==> src/rtl/byte_serializer.sv <==
// -----------------------------------------------------------------------------
// byte_serializer
//
// Takes one 32-bit word per handshake, presented as four bytes B1..B4
// (B1 = word[31:24] ... B4 = word[7:0]), stores it in a 2-entry word buffer
// and emits it as four bytes, one per accepted output cycle.
//
// Parameters
//   MSB_FIRST   1: emit B1,B2,B3,B4   0: emit B4,B3,B2,B1
//
// Ports
//   clk         rising-edge clock
//   reset       asynchronous active-low reset, clears all state
//   in_valid    producer has a word on B1..B4
//   in_ready    buffer has room (occupancy < 2); registered-state decode only
//   B1..B4      word bytes, most significant first
//   out_valid   out_byte holds a valid byte (occupancy > 0)
//   out_ready   consumer accepts out_byte this cycle
//   out_byte    current byte (0 while nothing is buffered)
//   out_last    current byte is the fourth byte of its word
//   checksum    sum mod 256 of every transferred byte since reset
//   word_count  number of fully transferred words since reset, wraps
// -----------------------------------------------------------------------------
module byte_serializer #(
  parameter bit MSB_FIRST = 1'b1
) (
  input  logic        clk,
  input  logic        reset,
  input  logic        in_valid,
  output logic        in_ready,
  input  logic [7:0]  B1,
  input  logic [7:0]  B2,
  input  logic [7:0]  B3,
  input  logic [7:0]  B4,
  output logic        out_valid,
  input  logic        out_ready,
  output logic [7:0]  out_byte,
  output logic        out_last,
  output logic [7:0]  checksum,
  output logic [15:0] word_count
);

  typedef enum logic {
    IDLE = 1'b0,
    SEND = 1'b1
  } state_t;

  state_t      state, state_next;
  logic [31:0] mem [2];
  logic        head, head_next;
  logic [1:0]  occ, occ_next;
  logic [1:0]  idx, idx_next;

  logic        push;
  logic        xfer;
  logic        word_done;
  logic        tail;
  logic [31:0] head_word;
  logic [1:0]  sel;

  // Handshake decodes. in_ready looks only at registered occupancy, so there
  // is no combinational path from out_ready to in_ready.
  assign in_ready  = (occ != 2'd2);
  assign out_valid = (occ != 2'd0);
  assign push      = in_valid && in_ready;
  assign xfer      = out_valid && out_ready;
  assign word_done = xfer && (idx == 2'd3);

  // Tail slot: same as head when empty, the other slot when one word is held.
  // A simultaneous last-byte pop and push at occupancy 1 therefore writes the
  // slot that becomes the new head.
  assign tail = head ^ occ[0];

  // NOTE: every variable driven here gets a default first, so no path through
  // the case leaves one unassigned and no latch is inferred.
  always_comb begin
    state_next = state;
    head_next  = head;
    occ_next   = occ;
    idx_next   = idx;
    unique case (state)
      IDLE: begin
        idx_next = 2'd0;
        if (push) begin
          occ_next   = 2'd1;
          state_next = SEND;
        end
      end
      SEND: begin
        // idx is 2 bits wide, so 3 + 1 returns to 0 on the word's last byte.
        if (xfer) idx_next = idx + 2'd1;
        if (word_done) head_next = ~head;
        occ_next   = occ + {1'b0, push} - {1'b0, word_done};
        state_next = (occ_next == 2'd0) ? IDLE : SEND;
      end
      default: state_next = IDLE;
    endcase
  end

  // NOTE: sequential state uses non-blocking assignments so every register
  // samples pre-edge values regardless of statement order.
  always_ff @(posedge clk or negedge reset) begin
    if (!reset) begin
      state      <= IDLE;
      head       <= 1'b0;
      occ        <= 2'd0;
      idx        <= 2'd0;
      checksum   <= 8'h00;
      word_count <= 16'h0000;
    end else begin
      state <= state_next;
      head  <= head_next;
      occ   <= occ_next;
      idx   <= idx_next;
      if (xfer)      checksum   <= checksum + out_byte;
      if (word_done) word_count <= word_count + 16'd1;
    end
  end

  // NOTE: the word buffer has no reset; its contents are only observed while
  // occupancy marks them valid, and out_byte is forced to 0 otherwise.
  always_ff @(posedge clk) begin
    if (push) mem[tail] <= {B1, B2, B3, B4};
  end

  // Byte select: sel 0 is the most significant byte; LSB-first order simply
  // walks the select in reverse.
  assign head_word = mem[head];
  assign sel       = MSB_FIRST ? idx : ~idx;

  always_comb begin
    out_byte = 8'h00;
    if (out_valid) begin
      unique case (sel)
        2'd0: out_byte = head_word[31:24];
        2'd1: out_byte = head_word[23:16];
        2'd2: out_byte = head_word[15:8];
        2'd3: out_byte = head_word[7:0];
        default: out_byte = 8'h00;
      endcase
    end
  end

  assign out_last = out_valid && (idx == 2'd3);

endmodule

==> config.mk <==
export PLATFORM = asap7
export DESIGN_NAME = byte_serializer
export DESIGN_NICKNAME = d
export VERILOG_FILES = /design/src/rtl/byte_serializer.sv
export SDC_FILE = /design/constraint.sdc
export NUM_CORES = 1
export LEC_CHECK = 0
export BUFFER_PORTS_ARGS = -buffer_cell BUFx2_ASAP7_75t_R
export CAP_MARGIN = 10
export CORE_UTILIZATION = 60
export CORNER = BC
export CTS_BUF_LIST = BUFx4_ASAP7_75t_R
export DETAILED_ROUTE_END_ITERATION = 10
export GPL_ROUTABILITY_DRIVEN = 0
export PLACE_DENSITY = 0.84
export SKIP_CTS_REPAIR_TIMING = 1
export SLEW_MARGIN = 10
export SYNTH_ARGS = -nofsm -noshare
export SYNTH_HDL_FRONTEND = slang
export SYNTH_SLANG_ARGS = --single-unit
==> constraint.sdc <==
# times in ps, capacitances in fF
create_clock -name clk -period 500 [get_ports clk]
set_input_delay 25 -clock clk [delete_from_list [all_inputs] [get_ports clk]]
set_output_delay 25 -clock clk [all_outputs]
set_load 5 [all_outputs]
Word level (Yosys, flattened, before mapping)
Memories as Yosys holds them, arrays and structs flattened.
Index checks and enable logic that the tools add are counted.
Widths: inputs -> output; s select.
{"block": "classes", "addsub": 5, "multipliers": 0, "div": 0, "order_cmp": 0, "eq_ne": 6, "shifts": 0, "mux": 10, "n_bitwise": 3, "n_reduce_logical": 8}
{"op": "$pmux 8 s4", "count": 1}
{"op": "$add 16x1->16 const B", "count": 1}
{"op": "$add 8x8->8", "count": 1}
{"op": "$mux 8", "count": 1}
{"op": "$pmux 2 s2", "count": 2}
{"op": "$eq 2x2->1 const B", "count": 2}
{"op": "$logic_and 1x1->1", "count": 4}
{"op": "$logic_not 2->1", "count": 2}
{"op": "$mux 2", "count": 2}
{"op": "$ne 2x2->1 const B", "count": 2}
{"op": "$mux 1", "count": 3}
{"op": "$add 2x1->2", "count": 1}
{"op": "$add 2x1->2 const B", "count": 1}
{"op": "$eq 2x1->1 const B", "count": 1}
{"op": "$ne 2x1->1 const B", "count": 1}
{"op": "$not 1->1", "count": 2}
{"op": "$pmux 1 s2", "count": 1}
{"op": "$reduce_and 2->1", "count": 1}
{"op": "$reduce_bool 2->1", "count": 1}
{"op": "$sub 2x1->2", "count": 1}
{"op": "$xor 1x1->1", "count": 1}
{"block": "word_totals", "register_bits": 30, "latch_bits": 0, "ram_bits": 64, "mem_bits_ro": 0, "elab_cells": 39, "n_memories": 1}
{"memory": "mem", "depth": 2, "width": 32, "rd": 1, "rd_ports_with_merged_regs": 0, "wr": 1, "line": "49", "source": "logic [31:0] mem [2];"}

Longest topological paths before layout
Gate-level depths: netlist of the first run.
{"block": "depth", "depth_word": 7, "ltp_mapped": 13}

Least setup slack after synthesis of the first run
Ideal clock, no wire load.
{"block": "synth_path", "path_type": "reg-to-reg", "start": "reg occ[1]", "end": "reg word_count[15]", "setup_time_ps": 15.6, "arrival_ps": 275.8, "required_ps": 484.4, "slack_ps": 208.7, "stages_incl_launch_ff": 11, "path_buffers": 0, "synth_period_minus_slack_ps": 291.3, "cell_sequence": "DFFASRHQNx1 AND2x4 INVx2 AND2x4 NAND2x2 OR4x1 OR3x1 OR3x2 OR3x2 OR4x1 XNOR2x1"}
{"block": "synth_between", "elab_chain_len": 3}
{"element": "start, declared", "line": "51", "source": "logic [1:0] occ, occ_next;"}
{"element": "start signal, assigned", "line": "113", "source": "occ <= occ_next;"}
{"element": "$reduce_bool 2->1", "line": "64", "source": "assign out_valid = (occ != 2'd0);"}
{"element": "$logic_and 1x1->1", "line": "66", "source": "assign xfer = out_valid && out_ready;"}
{"element": "$logic_and 1x1->1", "line": "67", "source": "assign word_done = xfer && (idx == 2'd3);"}
{"element": "end signal, assigned", "line": "116", "source": "if (word_done) word_count <= word_count + 16'd1;"}
{"element": "end, declared", "line": "40", "source": "output logic [15:0] word_count"}
No other way between the ends.
A chain may end at the register's enable or synchronous reset.

Worst setup path after layout of the first run
{"block": "layout_path", "start": "reg head", "end": "mem mem[1][17]"}
{"block": "layout_between", "elab_chain_len": 1}
{"element": "start, declared", "line": "50", "source": "logic head, head_next;"}
{"element": "start signal, assigned", "line": "112", "source": "head <= head_next;"}
{"element": "$xor 1x1->1", "line": "72", "source": "assign tail = head ^ occ[0];"}
{"element": "end, declared", "line": "49"}
No other way between the ends.

==> results of run 1 <==
==> final cells by class <==
type                       instances  area share [%]
clock buffer                      11            1.37
tap                               78            2.77
timing repair buffer             129            11.6
clock inverter                     5           0.409
sequential                        94            36.6
inverter                          61            3.27
tie                               30            1.60
multi-input combinational        339            42.4
==> placed cells by master (no fill, tap or decap), drive strengths merged, types with 22 or more instances in the layout <==
master,Yosys,layout
AO21,70,70
INV,61,66
DFFASRHQN,30,30
NAND2,49,49
AND2,26,26
OA211,22,22
NOR2,38,38
TIEHI,1,30
OA21,43,43
DFFHQN,64,64
BUF,34,140
==> critical path: cells and delay by family (launching register included) <==
| kind | cells | cell delay [ps] |
|---|---|---|
| buffers and inverters | 3 | 118 |
| and+or+nand+nor | 3 | 87 |
| AOI/OAI and AO/OA | 2 | 70 |
| DFF | 1 | 44 |
==> path summary, 6_finish.rpt <==
path	from	to	depth (start not counted)
worst min register to register	mem[1][3]	mem[1][3]	1
min in group clk	B4[0]	mem[1][0]	4
worst min-delay path	reset	word_count[9]	2
worst max register to register	head	mem[1][17]	8
worst max-delay path	head	mem[1][17]	8
max in group asynchronous	reset	occ[0]	2
==> flip-flops by register name, indices dropped and copies added (netlist names) <==
signal	flops
checksum	8
head	1
idx	2
mem	64
occ	2
state	1
word_count	16
==> kinds of logic after synthesis <==
logic type,synth area share [%]
other cells,0.0624
flops,42.8
xor+xnor,5.30
fa+ha+maj,0.852
compound gates,24.5
simple gates,18.9
buf+inv,7.51
==> per-layer routing <==
metal / track usage [%] / vias up / routed length, microns / share of wire (%)
M7: 0 / - / 0 / 0
M6: 0 / 0 / 0 / 0
M5: 3.69 / 0 / 44 / 3.4
M4: 2.55 / 48 / 130 / 10
M3: 17.9 / 290 / 619 / 48
M2: 22.4 / 2668 / 497 / 38
M1: - / 1982 / - / -
==> power by group through the flow <==
stage	Clock [mW]	Combinational, mW	Sequential, mW
2_1_floorplan	0	0.115	0.295
3_3_place_gp	0	0.142	0.296
3_5_place_dp	0	0.144	0.297
4_1_cts	0.152	0.144	0.287
5_1_grt	0.160	0.160	0.287
6_report	0.151	0.153	0.287
==> through the flow <==
step / utilization (%) / area (sq um)
CTS: 68.8 / 77.9
detailed placement: 67.5 / 76.4
global route: 72.5 / 82.0
finish: 72.5 / 82.0
floorplan: - / 71.4
global placement: 67.5 / 76.4
==> run metrics, run 1 <==
final worst-path setup slack=135 ps; #FFs+latches synth=94; sequential element share of the synthesized area=42.8%; crit path capture type=register; Wirelength per Cell=1.73 microns; Synth Instances=529; combinational power share=26.0%; Final Hold Viols=0; CP max-delay cell=AO21x1; Leak=54.4 nW; root buffer cell=BUFx4; Switch Pwr=0.181 mW; Worst-Skew Late Latency=49 ps; Distinct cells, synth=38; count leader, synth=AO21x1; Seq. cell area=30.0 sq um; post-synth top area share=26.6%; die height=12.8 microns; Max-cap violations=0; ANT nets after route=0; Pwr Total=0.590 mW; Warnings, synthesis=1; Power Dens Cells=7200 nW/um^2; Fin Hold WS=0.217 ps; Slew headroom=26.4%; Worst Skew=3.49 ps; Critical Path RT=537 ps; final period utilization=73.0%; area leader, netlist=DFFHQNx1; Area Growth Syn to Fin=17.0%; via count of the routed design=4988; slowest cell delay on critical path=58 ps; Max FO, Critical Path=60; Fmax achieved=2740 MHz; final net count=701; share of cells above drive strength 1=41.1%; outcome=finished, final reports clean; grt ovf=0; RSZ-0062 raised after global routing=false; CTS buffer count=9; Post-Route WL=1.29 mm; Main synth FF type=DFFHQNx1; CP arrival=402 ps; die area=164 sq um; Max clock buf depth=2; CTS tree=done; Max rail drop VDD=0.00443 V; Hold Path Class=in2async; post-DP HPWL=932 microns; Max Slew Vio Count=0; Flop pwr share=48.5%; number of global-route vias before repair=4374; clock sinks=94; 1st-iter DRT viols=122; n_diodes=0; Placed Cells=674; FILL cells=622; post-route setup TNS=0 ps; Slew @ Worst Pin=236 ps; Worst setup SP type=register; area occupied by multi-input gates=34.8 sq um; Async S/R FF share, synth=31.9%; Port Buffers=70; internal power=0.409 mW; floorplan core area=113 sq um; Post-Syn Area=70.1 sq um; 1st-pass router iterations=4; first-pass GRT wire length=2.02 mm; Top-Level Pins=71; min Tclk post-route=365 ps; top post-synthesis cells by area=DFFHQNx1 27%, DFFASRHQNx1 16%, AO21x1 8.7%; commonest cells in the netlist=70 x AO21x1, 64 x DFFHQNx1, 60 x INVx1, 48 x NAND2x1, 43 x OA21x2; final setup vio count=0; post-synthesis average cell area=0.133 sq um; row cnt=39; Worst-path clk slew=20 ps; Total GRT Usage=9.44%; chip width=12.8 microns; Net Sw Frac=30.7%; DRC=0; WS Path Type=reg2reg; vias per cell=6.68; H-Tree Depth=3; FF-to-FF setup slack=135 ps; Final Non-Filler Cells=747; initial core utilization=62.0%; DP Worst Slack=153 ps; Clock power frac=25.5%; largest net degree at the start of global routing=65; critical-path cell list=BUFx6f -> INVx1 -> AND2x2 -> AO21x1 -> NAND2x1 -> BUFx3 -> NOR2x1 -> AOI21x1
(Power assumes the default switching activity.)
==> run 2: changes to the inputs <==
- clock period: 500 -> 350 ps (I/O delays scaled with it)
==> run 2 against run 1 <==
Maximum frequency increased by 12%. Clock power increased by 44%. Global-route usage increased by 0.35 points. Wire length increased by 5.0%. Sequential share of layout area decreased by 0.73 points. Flip-flop and latch count unchanged. Clock skew increased by 0.65 ps. Register-to-register slack got worse by 110 ps. Total power increased by 44%. Non-clock buffer count increased by 19.
==> run metrics, run 2 (synthesis results as in run 1) <==
Worst Path Buf+Inv=2 (-1); Finished Core Util=74.0% (+1.5 points); Leak=56.3 nW (+3.4%); die area=164 sq um (unchanged); 1st-pass router iterations=4 (unchanged); DRT M2 WL=508 microns (+2.2%); final setup vio count=0 (unchanged); post-DP HPWL=985 microns (+5.7%); crit path capture type=register; Max rail drop VDD=0.00595 V (+34%); final worst-path setup slack=24.4 ps (-110 ps); number of global-route vias before repair=4487 (+2.6%); most flop-heavy register=mem; max FFs per register=64 (unchanged); final period utilization=93.0% (+20 points); first-pass GRT wire length=2.12 mm (+4.7%); Worst setup SP type=register; ANT nets after route=0 (unchanged); H-Tree Depth=3 (unchanged); min Tclk post-route=326 ps (-39.6 ps); via count of the routed design=5125 (+2.7%); Wirelength per Cell=1.77 microns (+2.4%); 1st-iter DRT viols=135 (+11%); slowest cell delay on critical path=52 ps (-6 ps); root buffer cell=BUFx4; Final Hold Viols=0 (unchanged); initial core utilization=62.0% (unchanged); n_diodes=0 (unchanged); CP arrival=360 ps (-42 ps); CP max-delay cell=DFFASRHQNx1; vias per cell=6.69 (+0.20%); Hold Path Class=in2async; critical-path cell list=BUFx6f -> BUFx6f -> NAND2x1 -> OA211x2 -> AO221x1 -> AND3x1 -> OR3x1 -> NAND2x1 -> AO211x2 -> AND3x1 -> XNOR2x2; CTS tree=done; most common cell after layout, fill and taps aside=BUFx2; row cnt=39 (unchanged); Critical Path RT=384 ps (-152 ps); chip width=12.8 microns (unchanged); commonest non-fill, non-tap cells in the layout=139 x BUFx2, 70 x AO21x1, 64 x DFFHQNx1; final net count=720 (+2.7%); outcome=finished, final reports clean; Max-cap violations=0 (unchanged); DP Worst Slack=36.6 ps (-117 ps); Power Dens Cells=10100 nW/um^2 (+41%); share of cells above drive strength 1=42.7% (+1.6 points); RSZ-0062 raised after global routing=false; Slew headroom=61.7% (+35 points); Worst-path clk slew=21 ps (+2 ps); Port Buffers=70 (unchanged); Area Growth Syn to Fin=19.4%; WS Path Type=reg2reg; clock sinks=94 (unchanged); die height=12.8 microns (unchanged); post-route setup TNS=0 ps (unchanged); floorplan core area=113 sq um (unchanged); Max clock buf depth=2 (unchanged); Total GRT Usage=9.79% (+0.35 points); CTS buffer count=9 (unchanged); M3 WL post-DR=658 microns (+6.3%); Max FO, Critical Path=34 (-43%); Regs by FF count=mem (64), word_count (16), checksum (8); largest net degree at the start of global routing=35 (-46%); Max Slew Vio Count=0 (unchanged); Post-Route WL=1.36 mm (+5.0%); Slew @ Worst Pin=123 ps (-113 ps); WL M4=149 microns (+15%); Worst Skew=4.15 ps (+0.654 ps); Worst-Skew Late Latency=49 ps (about the same); Fmax achieved=3070 MHz (+12%); grt ovf=0 (unchanged); DRC=0 (unchanged); crit-path leading delay family=simple AND/OR/NAND/NOR gates; Top-Level Pins=71 (unchanged)
-- run 2: power breakdown --
| part | leakage, nW | switching [mW] | internal (mW) |
|---|---|---|---|
| combinational | 43.0 | 0.109 | 0.113 |
| sequential | 12.2 | 0.0177 | 0.392 |
| clock | 1.07 | 0.135 | 0.0817 |
| total | 56.3 | 0.262 | 0.587 |
-- run 2: metal layers --
| metal | track usage (%) | vias up |
|---|---|---|
| M6 | 0 | 2 |
| M2 | 23.7 | 2719 |
| M5 | 2.96 | 2 |
| M1 | - | 2019 |
| M4 | 2.74 | 54 |
| M7 | 0 | - |
| M3 | 18.7 | 329 |
-- run 2: final timing paths --
kind / from / endpoint / slack [ps] / cells past startpoint
setup / recovery: head / checksum[5] / 24 / 11
hold / removal: reset / occ[0] / 2 / 4
setup reg to reg: head / checksum[5] / 24 / 11
hold reg to reg: mem[1][0] / mem[1][0] / 37 / 1
max in group asynchronous: reset / word_count[12] / 289 / 5
min in group clk: B1[0] / mem[0][24] / 3 / 5
-- run 2: area by class of cell --
cell class / count / area, sq um
Multi-Input combinational cell: 339 / 34.8
Timing Repair Buffer: 148 / 11.2
Tie cell: 30 / 1.31
Inverter: 61 / 2.68
Clock buffer: 11 / 1.12
Tap cell: 78 / 2.27
Fill cell: 554 / 29.4
Sequential cell: 94 / 30.0
Clock inverter: 5 / 0.350
-- run 2: through the flow --
step	hold WS, ps	power, mW	cells	cell area [sq um]
final	2.40	0.849	766	83.7
after detailed placement	34.1	0.630	681	77.2
after floorplan	0.597	0.585	558	71.4
after global routing	2.17	0.870	766	83.7
after CTS	-19.2	0.833	697	78.7
after global placement	34.1	0.627	681	77.2
-- run 2: worst reg2reg max path: cells and delay by family (launching register included) --
family                 cells  stage delay (ps)
XOR/XNOR                   1               21
buffers and inverters      2               69
AO/OA/AOI/OAI              3               76
AND/OR/NAND/NOR            5               94
flip-flops                 1               51
